<file path="src/rtl/fpu_result_sign_resolve.sv">
// Resolves the final IEEE-754 adder result sign, packs {sign, exp, man} and applies NaN/inf/zero overrides.
// Latency 2 cycles, 1/cycle throughput; elastic valid/ready, stage 1 holds while the output stalls.
// Optional sticky invalid flag when FPU_SIGN_STICKY_FLAGS_EN is defined.
`timescale 1ns/1ps
module fpu_result_sign_resolve #(
  parameter int EXP_W = 8,
  parameter int MAN_W = 23
) (
  input  logic                   clk,
  input  logic                   rst_n,
`ifdef FPU_SIGN_STICKY_FLAGS_EN
  input  logic                   flag_clr,
  output logic                   invalid_sticky,
`endif
  input  logic                   in_valid,
  output logic                   in_ready,
  input  logic                   sign_big,
  input  logic                   add_path,
  input  logic                   mag_zero,
  input  logic                   a_is_inf,
  input  logic                   b_is_inf,
  input  logic                   any_nan,
  input  logic                   any_snan,
  input  logic [2:0]             rnd_mode,
  input  logic [EXP_W-1:0]       exp_in,
  input  logic [MAN_W-1:0]       man_in,
  output logic                   out_valid,
  input  logic                   out_ready,
  output logic [EXP_W+MAN_W:0]   result,
  output logic                   invalid
);

  localparam int W = 1 + EXP_W + MAN_W;
  localparam logic [W-1:0] QNAN = {1'b0, {EXP_W{1'b1}}, 1'b1, {(MAN_W-1){1'b0}}};

  logic             r_s1_valid;
  logic             r_s1_sign_big;
  logic             r_s1_add_path;
  logic             r_s1_mag_zero;
  logic             r_s1_a_inf;
  logic             r_s1_b_inf;
  logic             r_s1_nan;
  logic             r_s1_snan;
  logic [2:0]       r_s1_rnd;
  logic [EXP_W-1:0] r_s1_exp;
  logic [MAN_W-1:0] r_s1_man;

  logic             r_out_valid;
  logic [W-1:0]     r_result;
  logic             r_invalid;

  logic             w_s1_move;
  logic             w_in_fire;
  logic [W-1:0]     w_res;
  logic             w_res_inv;

  assign w_s1_move = !r_out_valid || out_ready;
  assign in_ready  = !r_s1_valid || w_s1_move;
  assign w_in_fire = in_valid && in_ready;

  assign out_valid = r_out_valid;
  assign result    = r_result;
  assign invalid   = r_invalid;

  // First matching rule wins: NaN, inf-inf, single inf, cancellation, signed zero, normal.
  always_comb begin
    w_res     = {r_s1_sign_big, r_s1_exp, r_s1_man};
    w_res_inv = 1'b0;
    if (r_s1_nan) begin
      w_res     = QNAN;
      w_res_inv = r_s1_snan;
    end else if (r_s1_a_inf && r_s1_b_inf && !r_s1_add_path) begin
      w_res     = QNAN;
      w_res_inv = 1'b1;
    end else if (r_s1_a_inf || r_s1_b_inf) begin
      w_res = {r_s1_sign_big, {EXP_W{1'b1}}, {MAN_W{1'b0}}};
    end else if (r_s1_mag_zero && !r_s1_add_path) begin
      // Exact cancellation is +0 except when rounding toward -inf.
      w_res = {(r_s1_rnd == 3'b010), {(W-1){1'b0}}};
    end else if (r_s1_mag_zero) begin
      w_res = {r_s1_sign_big, {(W-1){1'b0}}};
    end
  end

  always_ff @(posedge clk or negedge rst_n) begin
    if (!rst_n) begin
      r_s1_valid    <= 1'b0;
      r_s1_sign_big <= 1'b0;
      r_s1_add_path <= 1'b0;
      r_s1_mag_zero <= 1'b0;
      r_s1_a_inf    <= 1'b0;
      r_s1_b_inf    <= 1'b0;
      r_s1_nan      <= 1'b0;
      r_s1_snan     <= 1'b0;
      r_s1_rnd      <= 3'b000;
      r_s1_exp      <= '0;
      r_s1_man      <= '0;
    end else begin
      if (in_ready) r_s1_valid <= in_valid;
      if (w_in_fire) begin
        r_s1_sign_big <= sign_big;
        r_s1_add_path <= add_path;
        r_s1_mag_zero <= mag_zero;
        r_s1_a_inf    <= a_is_inf;
        r_s1_b_inf    <= b_is_inf;
        r_s1_nan      <= any_nan;
        r_s1_snan     <= any_snan;
        r_s1_rnd      <= rnd_mode;
        r_s1_exp      <= exp_in;
        r_s1_man      <= man_in;
      end
    end
  end

  always_ff @(posedge clk or negedge rst_n) begin
    if (!rst_n) begin
      r_out_valid <= 1'b0;
      r_result    <= '0;
      r_invalid   <= 1'b0;
    end else if (w_s1_move) begin
      r_out_valid <= r_s1_valid;
      if (r_s1_valid) begin
        r_result  <= w_res;
        r_invalid <= w_res_inv;
      end
    end
  end

`ifdef FPU_SIGN_STICKY_FLAGS_EN
  logic r_invalid_sticky;

  assign invalid_sticky = r_invalid_sticky;

  always_ff @(posedge clk or negedge rst_n) begin
    if (!rst_n) begin
      r_invalid_sticky <= 1'b0;
    end else if (r_out_valid && out_ready && r_invalid) begin
      r_invalid_sticky <= 1'b1;
    end else if (flag_clr) begin
      r_invalid_sticky <= 1'b0;
    end
  end
`endif

endmodule

</file>
<file path="config.mk">
export PLATFORM = ihp-sg13g2
export DESIGN_NAME = fpu_result_sign_resolve
export DESIGN_NICKNAME = d
export VERILOG_FILES = /design/src/rtl/fpu_result_sign_resolve.sv
export SDC_FILE = /design/constraint.sdc
export NUM_CORES = 1
export LEC_CHECK = 0
export BUFFER_PORTS_ARGS = -buffer_cell sg13g2_buf_2
export CAP_MARGIN = 20
export CORE_UTILIZATION = 54
export CTS_BUF_LIST = sg13g2_buf_4 sg13g2_buf_8
export CTS_CLUSTER_DIAMETER = 60
export DETAILED_ROUTE_END_ITERATION = 8
export GPL_TIMING_DRIVEN = 1
export MAX_ROUTING_LAYER = Metal4
export PLACE_DENSITY = 0.95
export SLEW_MARGIN = 20
export SYNTH_ARGS = -nofsm -noshare
export SYNTH_HDL_FRONTEND = slang
export SYNTH_SLANG_ARGS = --single-unit
</file>
<file path="constraint.sdc">
create_clock -name clk -period 1.2 [get_ports clk]
set_input_delay 0.24 -clock clk [delete_from_list [all_inputs] [get_ports clk]]
set_output_delay 0.24 -clock clk [all_outputs]
set_load 0.02 [all_outputs]
</file>
==> flow_summary.ini, run 1 <==
[sta]
slew_headroom = 0.911
drv_fanout = 1
tightest_slew_ps = 223
grt_setup_unrepaired = false
hold_viol = 0
final_max_slew_viol_count = 0
fin_setup_tns_ps = 0
finClkSkew_ps = 2.29
fin_crit_sh = 0.915
period_needed_ps = 1100
setup_violations = 0
fmax_mhz = 911

[floorplanning]
die_h_um = 137
rows = 26
core_area_um2 = 9910
io_pins = 80
die_area_um2 = 18600
initial_core_util = 0.562
tap_cells = 0
die_w_um = 137

[synth]
synth_mux_area_frac = 0.140
avgSynthCellArea_um2 = 24.9
synth_compound_gate_area_share = 0.0730
synth_comb_area_leader = multiplexers
synth_area_um2 = 5570
synth_seq_area_share = 0.669
syn-num-nets = 269
synth-xor-area-share = 0
yosysWarnings = 1
synthCells = 224
ys_seq_elements = 76
synthSimpleGateAreaFrac = 0.0828
synth_cell_types = 21

[clocking]
htree_levels = 4
root_buffer = buf_4
clk_pin_slew_ps = 30
insertion_delay_ps = 330
cts_tree = done
clk_path_buf_depth = 2
hold_buffers = 0
cts_sinks = 76
cts_made_buffers = 17

[critical_path]
slowest_delay_ps = 200
cp_data_required_time_ps = 960
ff2ff_path_depth = 6
startpoint_type = register
worst-setup-path-type = reg -> out
cp.buffers_inverters = 1
crit_fanout = 5
slowest_stage = dfrbpq_1
reg2reg_to = result[8]
crit_family = simple AND/OR/NAND/NOR gates
critical_path.cell_chain = nand2b_2 -> or2_1 -> buf_2
cp-startpoint = out_valid
worstSetupPathDepth = 3
r2r_setup_slack_ps = 180
crit_path_end_kind = output port
worstSetupEndpoint = in_ready
rr_startpoint = r_s1_a_inf
worstPathArrival_ps = 860

[power_and_ir_drop]
switching_share = 0.169
seq_power_share = 0.629
p_switching_uw = 1040
powerDensity_nw_per_um2 = 880
peakVddDrop_v = 0.00577
pwr-share-comb = 0.102
total_power_uw = 6160
clkPwrFrac = 0.269
leakagePower_uw = 0.239
power.internal_uw = 5120

[global_routing]
grt.overflow.total = 0
metal4_usage = 0
grt_use_total = 0.108
grt_first_pass_wirelength_mm = 15.5
grt-busiest-layer = Metal2
grt_max_degree = 17
grt_pass1_vias = 2277
use_metal2 = 0.198
grt_use_metal3 = 0.122
antenna_found_initial = 0

[route]
drt-total-wl_mm = 9.94
drcViolationCount = 0
drt-initial-drc-count = 115
ant_nets = 0
avgViaCountPerCell = 5.89
wl_per_cell_um = 28.5
vias = 2057
firstDrtPassIters = 4

[place]
place_area_um2 = 6560
dp_hpwl_mm = 7.82
routabilityCongestion = 0.668
numPortBuffers = 79

[cells_and_area]
utilization = 0.707
area_delta_synth_final_pct = 25.8
final_nets = 392
stdcell_area_um2 = 7000
fill_cells = 430
antenna_cells = 0
most-common-layout-cells = buf_2, dfrbpq_1, mux2_1
final_layout_size_suffix_gt1_frac = 0.332
layout_commonest_cell = buf_2

[run_status]
status = finished, violations left
violations = fanout limit

[flow_run]
drv_cap = 0

[worst_hold_path]
hold_path_class = in -> reg
min_from = in_valid
==> flip-flops by register name, summed over array words and instances, names as in the netlist <==
register       cells
r_s1_a_inf         1
result            32
r_s1_sign_big      1
r_s1_valid         1
invalid            1
r_s1_exp           8
r_s1_rnd           3
r_s1_snan          1
out_valid          1
r_s1_b_inf         1
r_s1_man          23
r_s1_add_path      1
r_s1_nan           1
r_s1_mag_zero      1
==> layout make-up <==
cell class	count	area, µm²	area share
repair buffers	115	1160	0.165
clock inverters	4	21.8	0.00311
inverters	11	59.9	0.00855
clock buffers	17	392	0.0560
flip-flops and latches	76	3720	0.532
multi-input cells	126	1650	0.235
==> cell families after synthesis <==
logic type / Yosys count
buffers and inverters: 22
and+or+nand+nor: 49
DFF: 76
muxes: 43
AOI/OAI and AO/OA: 34
==> layer usage <==
metal | vias up | wire, µm
Metal1 | 1081 | -
Metal2 | 957 | 5420
Metal3 | 19 | 4460
Metal4 | 0 | 56
Metal5 | - | 0
==> repair_timing <==
item / 4_1_cts / 5_1_grt
setup buffers: 0 / 1
endpoints found under the setup margin: 0 / 1
resized for setup: 0 / 0
==> power groups by stage <==
stage / logic (µW) / registers (µW) / clock network, µW
CTS: 634 / 3880 / 1680
global placement: 606 / 3900 / 0
finish: 630 / 3870 / 1660
detailed placement: 631 / 3910 / 0
global route: 687 / 3900 / 1790
floorplan: 302 / 3920 / 0
==> metrics by stage <==
step | hold slack (ps) | setup slack, ps | instances
floorplan | 272 | 147 | 224
global placement | 277 | 54.2 | 326
detailed placement | 289 | -0.991 | 327
CTS | 71.1 | 85.3 | 348
global route | 52.3 | 9.67 | 349
finish | 77.9 | 102 | 349
==> synth_stat cells <==
master,instances,share of area
o21ai_1,2,0.0033
and4_1,1,0.0026
buf_8,3,0.013
nor2b_2,1,0.0023
nand2_2,1,0.0020
and2_1,24,0.039
mux2_1,43,0.14
nand2b_2,1,0.0026
nor2_2,1,0.0020
nand2b_1,9,0.015
nand2_1,6,0.0078
a21o_1,23,0.052
inv_1,11,0.011
a22oi_1,8,0.016
buf_2,4,0.0065
dfrbpq_1,76,0.67
nor2_1,1,0.0013
buf_1,4,0.0052
a21oi_1,1,0.0016
or2_1,1,0.0016
nand3b_1,3,0.0068
==> how the worst min path moves through the flow <==
stage / cells after the start / endpoint / slack, ps
3_3_place_gp: 2 / result[28] / 280
4_1_cts: 2 / r_s1_valid / 70
5_1_grt: 2 / r_s1_valid / 50
2_1_floorplan: 2 / result[23] / 270
6_report: 2 / r_s1_valid / 80
3_5_place_dp: 2 / result[26] / 290
(Power assumes the default switching activity.)
==> run 2: changes to the inputs <==
--- a/config.mk
+++ b/config.mk
@@ -14,6 +14,7 @@
 export GPL_TIMING_DRIVEN = 1
 export MAX_ROUTING_LAYER = Metal4
 export PLACE_DENSITY = 0.95
+export SETUP_SLACK_MARGIN = 0.5
 export SLEW_MARGIN = 20
 export SYNTH_ARGS = -nofsm -noshare
 export SYNTH_HDL_FRONTEND = slang
==> run 2 against run 1 <==
Net effect:
- the flow still finishes with violations (fanout limit)
- critical path type unchanged
- non-clock buffer count is 46 higher
- power is 5.6% higher
- clock skew is 0.85 ps higher
- routed wire length is 16% higher
- combinational power is 44% higher
- utilization is 11 points higher
- sequential power is 1% higher
==> flow_summary.ini, run 2 (synthesized netlist as in run 1, its figures left out) <==
[run_status]
status = finished, violations left
violations = fanout limit

[cells_and_area]
antenna_cells = 0
area_delta_synth_final_pct = 45.1
most-common-layout-cells = buf_2, buf_8, buf_1
fill_cells = 317
final_nets = 438
layout_commonest_cell = buf_2
final_layout_size_suffix_gt1_frac = 0.433
utilization = 0.815
largest_reg_flops = 32

[critical_path]
startpoint_type = register
worst-setup-path-type = reg -> out
worstPathArrival_ps = 820
cp-startpoint = r_s1_valid
crit_path_end_kind = output port
rr_startpoint = r_s1_valid
ff2ff_path_depth = 7
cp_data_required_time_ps = 960
crit_fanout = 3

[sta]
finClkSkew_ps = 3.13
drv_fanout = 1
tightest_slew_ps = 213
hold_viol = 0
period_needed_ps = 1060
fin_crit_sh = 0.886
setup_violations = 0
grt_setup_unrepaired = true
final_max_slew_viol_count = 0
worst_hold_slack_ps = 86.7
setup_ws_ps = 137
fmax_mhz = 941
slew_headroom = 0.915

[power_and_ir_drop]
seq_power_share = 0.603
peakVddDrop_v = 0.0119
pwr-share-comb = 0.139
switching_share = 0.174
power.internal_uw = 5370
leakagePower_uw = 0.209
p_switching_uw = 1130
clkPwrFrac = 0.257
powerDensity_nw_per_um2 = 805

[route]
wl_per_cell_um = 29.3
ant_nets = 0
wl_metal3_mm = 4.57
firstDrtPassIters = 4
vias = 2216
drt-initial-drc-count = 164
route.metal4.wl_um = 221
avgViaCountPerCell = 5.61
drt-total-wl_mm = 11.6
drcViolationCount = 0
wl_metal2_mm = 6.79

[worst_hold_path]
hold_depth = 2
hold_path_class = in -> reg
min_from = in_valid

[clocking]
clk_path_buf_depth = 2
cts_tree = done
root_buffer = buf_4
cts_made_buffers = 17
insertion_delay_ps = 330
cts_sinks = 76
clk_pin_slew_ps = 30
htree_levels = 4

[floorplanning]
die_w_um = 137
rows = 26
initial_core_util = 0.562
die_area_um2 = 18600
die_h_um = 137
core_area_um2 = 9910
io_pins = 80
tap_cells = 0

[place]
routabilityCongestion = 0.640
dp_hpwl_mm = 7.71
numPortBuffers = 79
dpl_worst_slack_ps = -16.7

[global_routing]
grt_first_pass_wirelength_mm = 17.4
grt.overflow.total = 0
grt_pass1_vias = 2431
grt_use_total = 0.123
antenna_found_initial = 0
grt_max_degree = 17

[flow_run]
drv_cap = 0
-- run 2: cell count changes in the layout (fill, tap and decap cells not counted), sizes merged --
| cell | delta |
|---|---|
| buf | +46 |
-- run 2: metal layers --
layer,global-route usage,part of all wire,up-vias
Metal1,-,-,1169
Metal3,0.123,0.39,38
Metal2,0.246,0.59,1009
Metal4,0,0.019,0
Metal5,-,0,-
-- run 2: stage by stage --
stage	area (µm²)	power, µW	cells	TNS, ps
floorplan	5610	4240	224	0
global route	8080	6730	395	0
finish	8080	6500	395	0
detailed placement	6600	4550	325	-57.7
CTS	7890	6450	378	0
global placement	6590	4510	324	0
-- run 2: what timing repair did --
| item | CTS | global route |
|---|---|---|
| setup endpoints to repair | 109 | 109 |
| hold buffers | 0 | 0 |
| pin swaps | 5 | 3 |
| setup buffers | 32 | 17 |
| gates resized for setup | 79 | 15 |
-- run 2: path summary, 6_finish.rpt --
| kind | endpoint | slack [ps] |
|---|---|---|
| setup / recovery | in_ready | 140 |
| hold / removal | r_s1_valid | 90 |
| setup reg to reg | r_s1_man[8] | 170 |
| hold reg to reg | result[26] | 300 |
| max in group asynchronous | r_s1_man[18] | 670 |
| min in group asynchronous | r_s1_rnd[0] | 160 |
-- run 2: critical path, cell delays in order, from the launching register on --
cell and delay [ps]:
dfrbpq_2 210, inv_2 40, or2_2 160, buf_8 90
-- run 2: layout make-up --
| type | count | area (µm²) | share of cell area |
|---|---|---|---|
| clock buffers | 17 | 392 | 0.0485 |
| clock inverters | 4 | 21.8 | 0.00270 |
| inverters | 11 | 61.7 | 0.00764 |
| multi-input cells | 126 | 1650 | 0.205 |
| flip-flops and latches | 76 | 3790 | 0.469 |
| repair buffers | 161 | 2160 | 0.267 |
-- run 2: power groups by stage --
stage | logic, µW | clock network [µW] | registers [µW]
final | 906 | 1670 | 3920
after CTS | 856 | 1680 | 3920
after detailed placement | 645 | 0 | 3900
after global routing | 968 | 1810 | 3950
after global placement | 622 | 0 | 3890
after floorplan | 314 | 0 | 3930
==> run 3: changes to the inputs <==
--- a/config.mk
+++ b/config.mk
@@ -6,14 +6,13 @@
 export NUM_CORES = 1
 export LEC_CHECK = 0
 export BUFFER_PORTS_ARGS = -buffer_cell sg13g2_buf_2
-export CAP_MARGIN = 20
 export CORE_UTILIZATION = 54
 export CTS_BUF_LIST = sg13g2_buf_4 sg13g2_buf_8
 export CTS_CLUSTER_DIAMETER = 60
 export DETAILED_ROUTE_END_ITERATION = 8
 export GPL_TIMING_DRIVEN = 1
 export MAX_ROUTING_LAYER = Metal4
-export PLACE_DENSITY = 0.95
+export PLACE_DENSITY = 0.83
 export SETUP_SLACK_MARGIN = 0.5
 export SLEW_MARGIN = 20
 export SYNTH_ARGS = -nofsm -noshare
==> run 3 against run 2 <==
Net effect:
- the flow still finishes with violations (fanout limit)
- sequential power about the same
- utilization up 1.3 points
- cell count up 0.25%
- design area up 1.6%
- clock skew up 0.66 ps
- die area unchanged
- via count down 0.68%
- combinational power up 2.4%
- worst setup slack better by 6.6 ps
- critical endpoint unchanged
- largest cell class unchanged
- largest power group unchanged
- highest routed layer unchanged
==> flow_summary.ini, run 3 (synthesized netlist as in run 1, its figures left out) <==
[run_status]
status = finished, violations left
violations = fanout limit

[power_and_ir_drop]
switching_share = 0.170
leakagePower_uw = 0.207
powerDensity_nw_per_um2 = 792
pwr-share-comb = 0.143
power.internal_uw = 5390
clkPwrFrac = 0.255
peakVddDrop_v = 0.00614
seq_power_share = 0.602
p_switching_uw = 1110

[floorplanning]
die_w_um = 137
rows = 26
die_area_um2 = 18600
die_h_um = 137
core_area_um2 = 9910
io_pins = 80
initial_core_util = 0.562
tap_cells = 0

[global_routing]
grt_pass1_vias = 2404
grt.overflow.total = 0
grt_use_total = 0.119
grt_max_degree = 17
antenna_found_initial = 0
grt_first_pass_wirelength_mm = 16.8

[flow_run]
drv_cap = 0

[critical_path]
slowest_stage = dfrbpq_2
cp-startpoint = out_valid
worst-setup-path-type = reg -> out
worstPathArrival_ps = 820
critical_path.cell_chain = nand2b_2 -> or2_2 -> buf_8
crit_family = simple AND/OR/NAND/NOR gates
cp_data_required_time_ps = 960
cp.buffers_inverters = 1
slowest_delay_ps = 190
rr_startpoint = out_valid
crit_path_end_kind = output port
startpoint_type = register
crit_fanout = 2

[cells_and_area]
largest_reg_flops = 32
utilization = 0.828
final_layout_size_suffix_gt1_frac = 0.437
antenna_cells = 0
area_delta_synth_final_pct = 47.4
multi_input_area_um2 = 1660
most-common-layout-cells = buf_8, buf_2, buf_1
final_nets = 439
fill_cells = 301
regArea_um2 = 3790
layout_commonest_cell = buf_8

[route]
drcViolationCount = 0
drt-total-wl_mm = 11.0
wl_per_cell_um = 27.9
drt-initial-drc-count = 107
vias = 2201
ant_nets = 0
avgViaCountPerCell = 5.56
firstDrtPassIters = 6

[sta]
slew_headroom = 0.902
setup_violations = 0
period_needed_ps = 1060
hold_viol = 0
setup_ws_ps = 144
finClkSkew_ps = 3.79
drv_fanout = 1
fin_crit_sh = 0.880
fmax_mhz = 947
fin_setup_tns_ps = 0
grt_setup_unrepaired = true
tightest_slew_ps = 245
final_max_slew_viol_count = 0

[clocking]
clk_path_buf_depth = 2
clk_pin_slew_ps = 30
cts_made_buffers = 17
cts_sinks = 76
root_buffer = buf_4
htree_levels = 4
insertion_delay_ps = 330
cts_tree = done

[place]
numPortBuffers = 79
dpl_worst_slack_ps = 29.9
routabilityCongestion = 0.642
dp_hpwl_mm = 7.63

[worst_hold_path]
hold_path_class = in -> reg
min_from = in_valid
==> run 3: through the flow <==
stage               instance area, µm²  instances  hold slack (ps)  power [µW]
floorplan                         5610        224              272        4240
global placement                  6550        321              281        4510
detailed placement                6560        322              282        4540
CTS                               8070        382             67.5        6480
global route                      8200        396             46.6        6730
finish                            8200        396             78.2        6500
==> run 3: area by class of cell <==
cell class,count,area share
clock inverter,4,0.00265
timing repair buffer,162,0.279
clock buffer,17,0.0478
inverter,11,0.00730
sequential,76,0.462
multi-input combinational,126,0.202
==> run 3: final timing paths <==
check	endpoint	slack, ps	cells after the start
min	r_s1_valid	80	2
max	in_ready	140	3
max in group asynchronous	r_s1_man[3]	560	4
max reg2reg	result[10]	150	7
min in group asynchronous	r_s1_mag_zero	160	1
min reg2reg	result[27]	300	2
==> run 3: timing repair <==
item	in CTS	in global routing
endpoints found under the setup margin	108	109
setup buffers	39	14
resized for setup	95	5
pin swaps	13	2
hold buffers	0	0
==> run 3: power groups by stage <==
stage	clock network [µW]	registers (µW)	logic, µW
6_report	1660	3910	928
5_1_grt	1800	3940	991
4_1_cts	1670	3910	892
3_5_place_dp	0	3900	635
3_3_place_gp	0	3890	616
2_1_floorplan	0	3930	314
==> run 3: per-layer routing <==
| layer | share of wire | up-vias | GRT usage | wire [µm] |
|---|---|---|---|---|
| Metal5 | 0 | - | - | 0 |
| Metal4 | 0.014 | 0 | 0.000507 | 157 |
| Metal3 | 0.40 | 30 | 0.122 | 4380 |
| Metal2 | 0.59 | 997 | 0.233 | 6500 |
| Metal1 | - | 1174 | - | - |
==> run 3: worst reg2reg max path, stage by stage (launching register included) <==
cell and delay [ps]:
dfrbpq_2 190, nand2b_2 30, buf_1 80, and4_1 180
nor2b_2 170, buf_8 110, buf_16 70, a21o_1 90
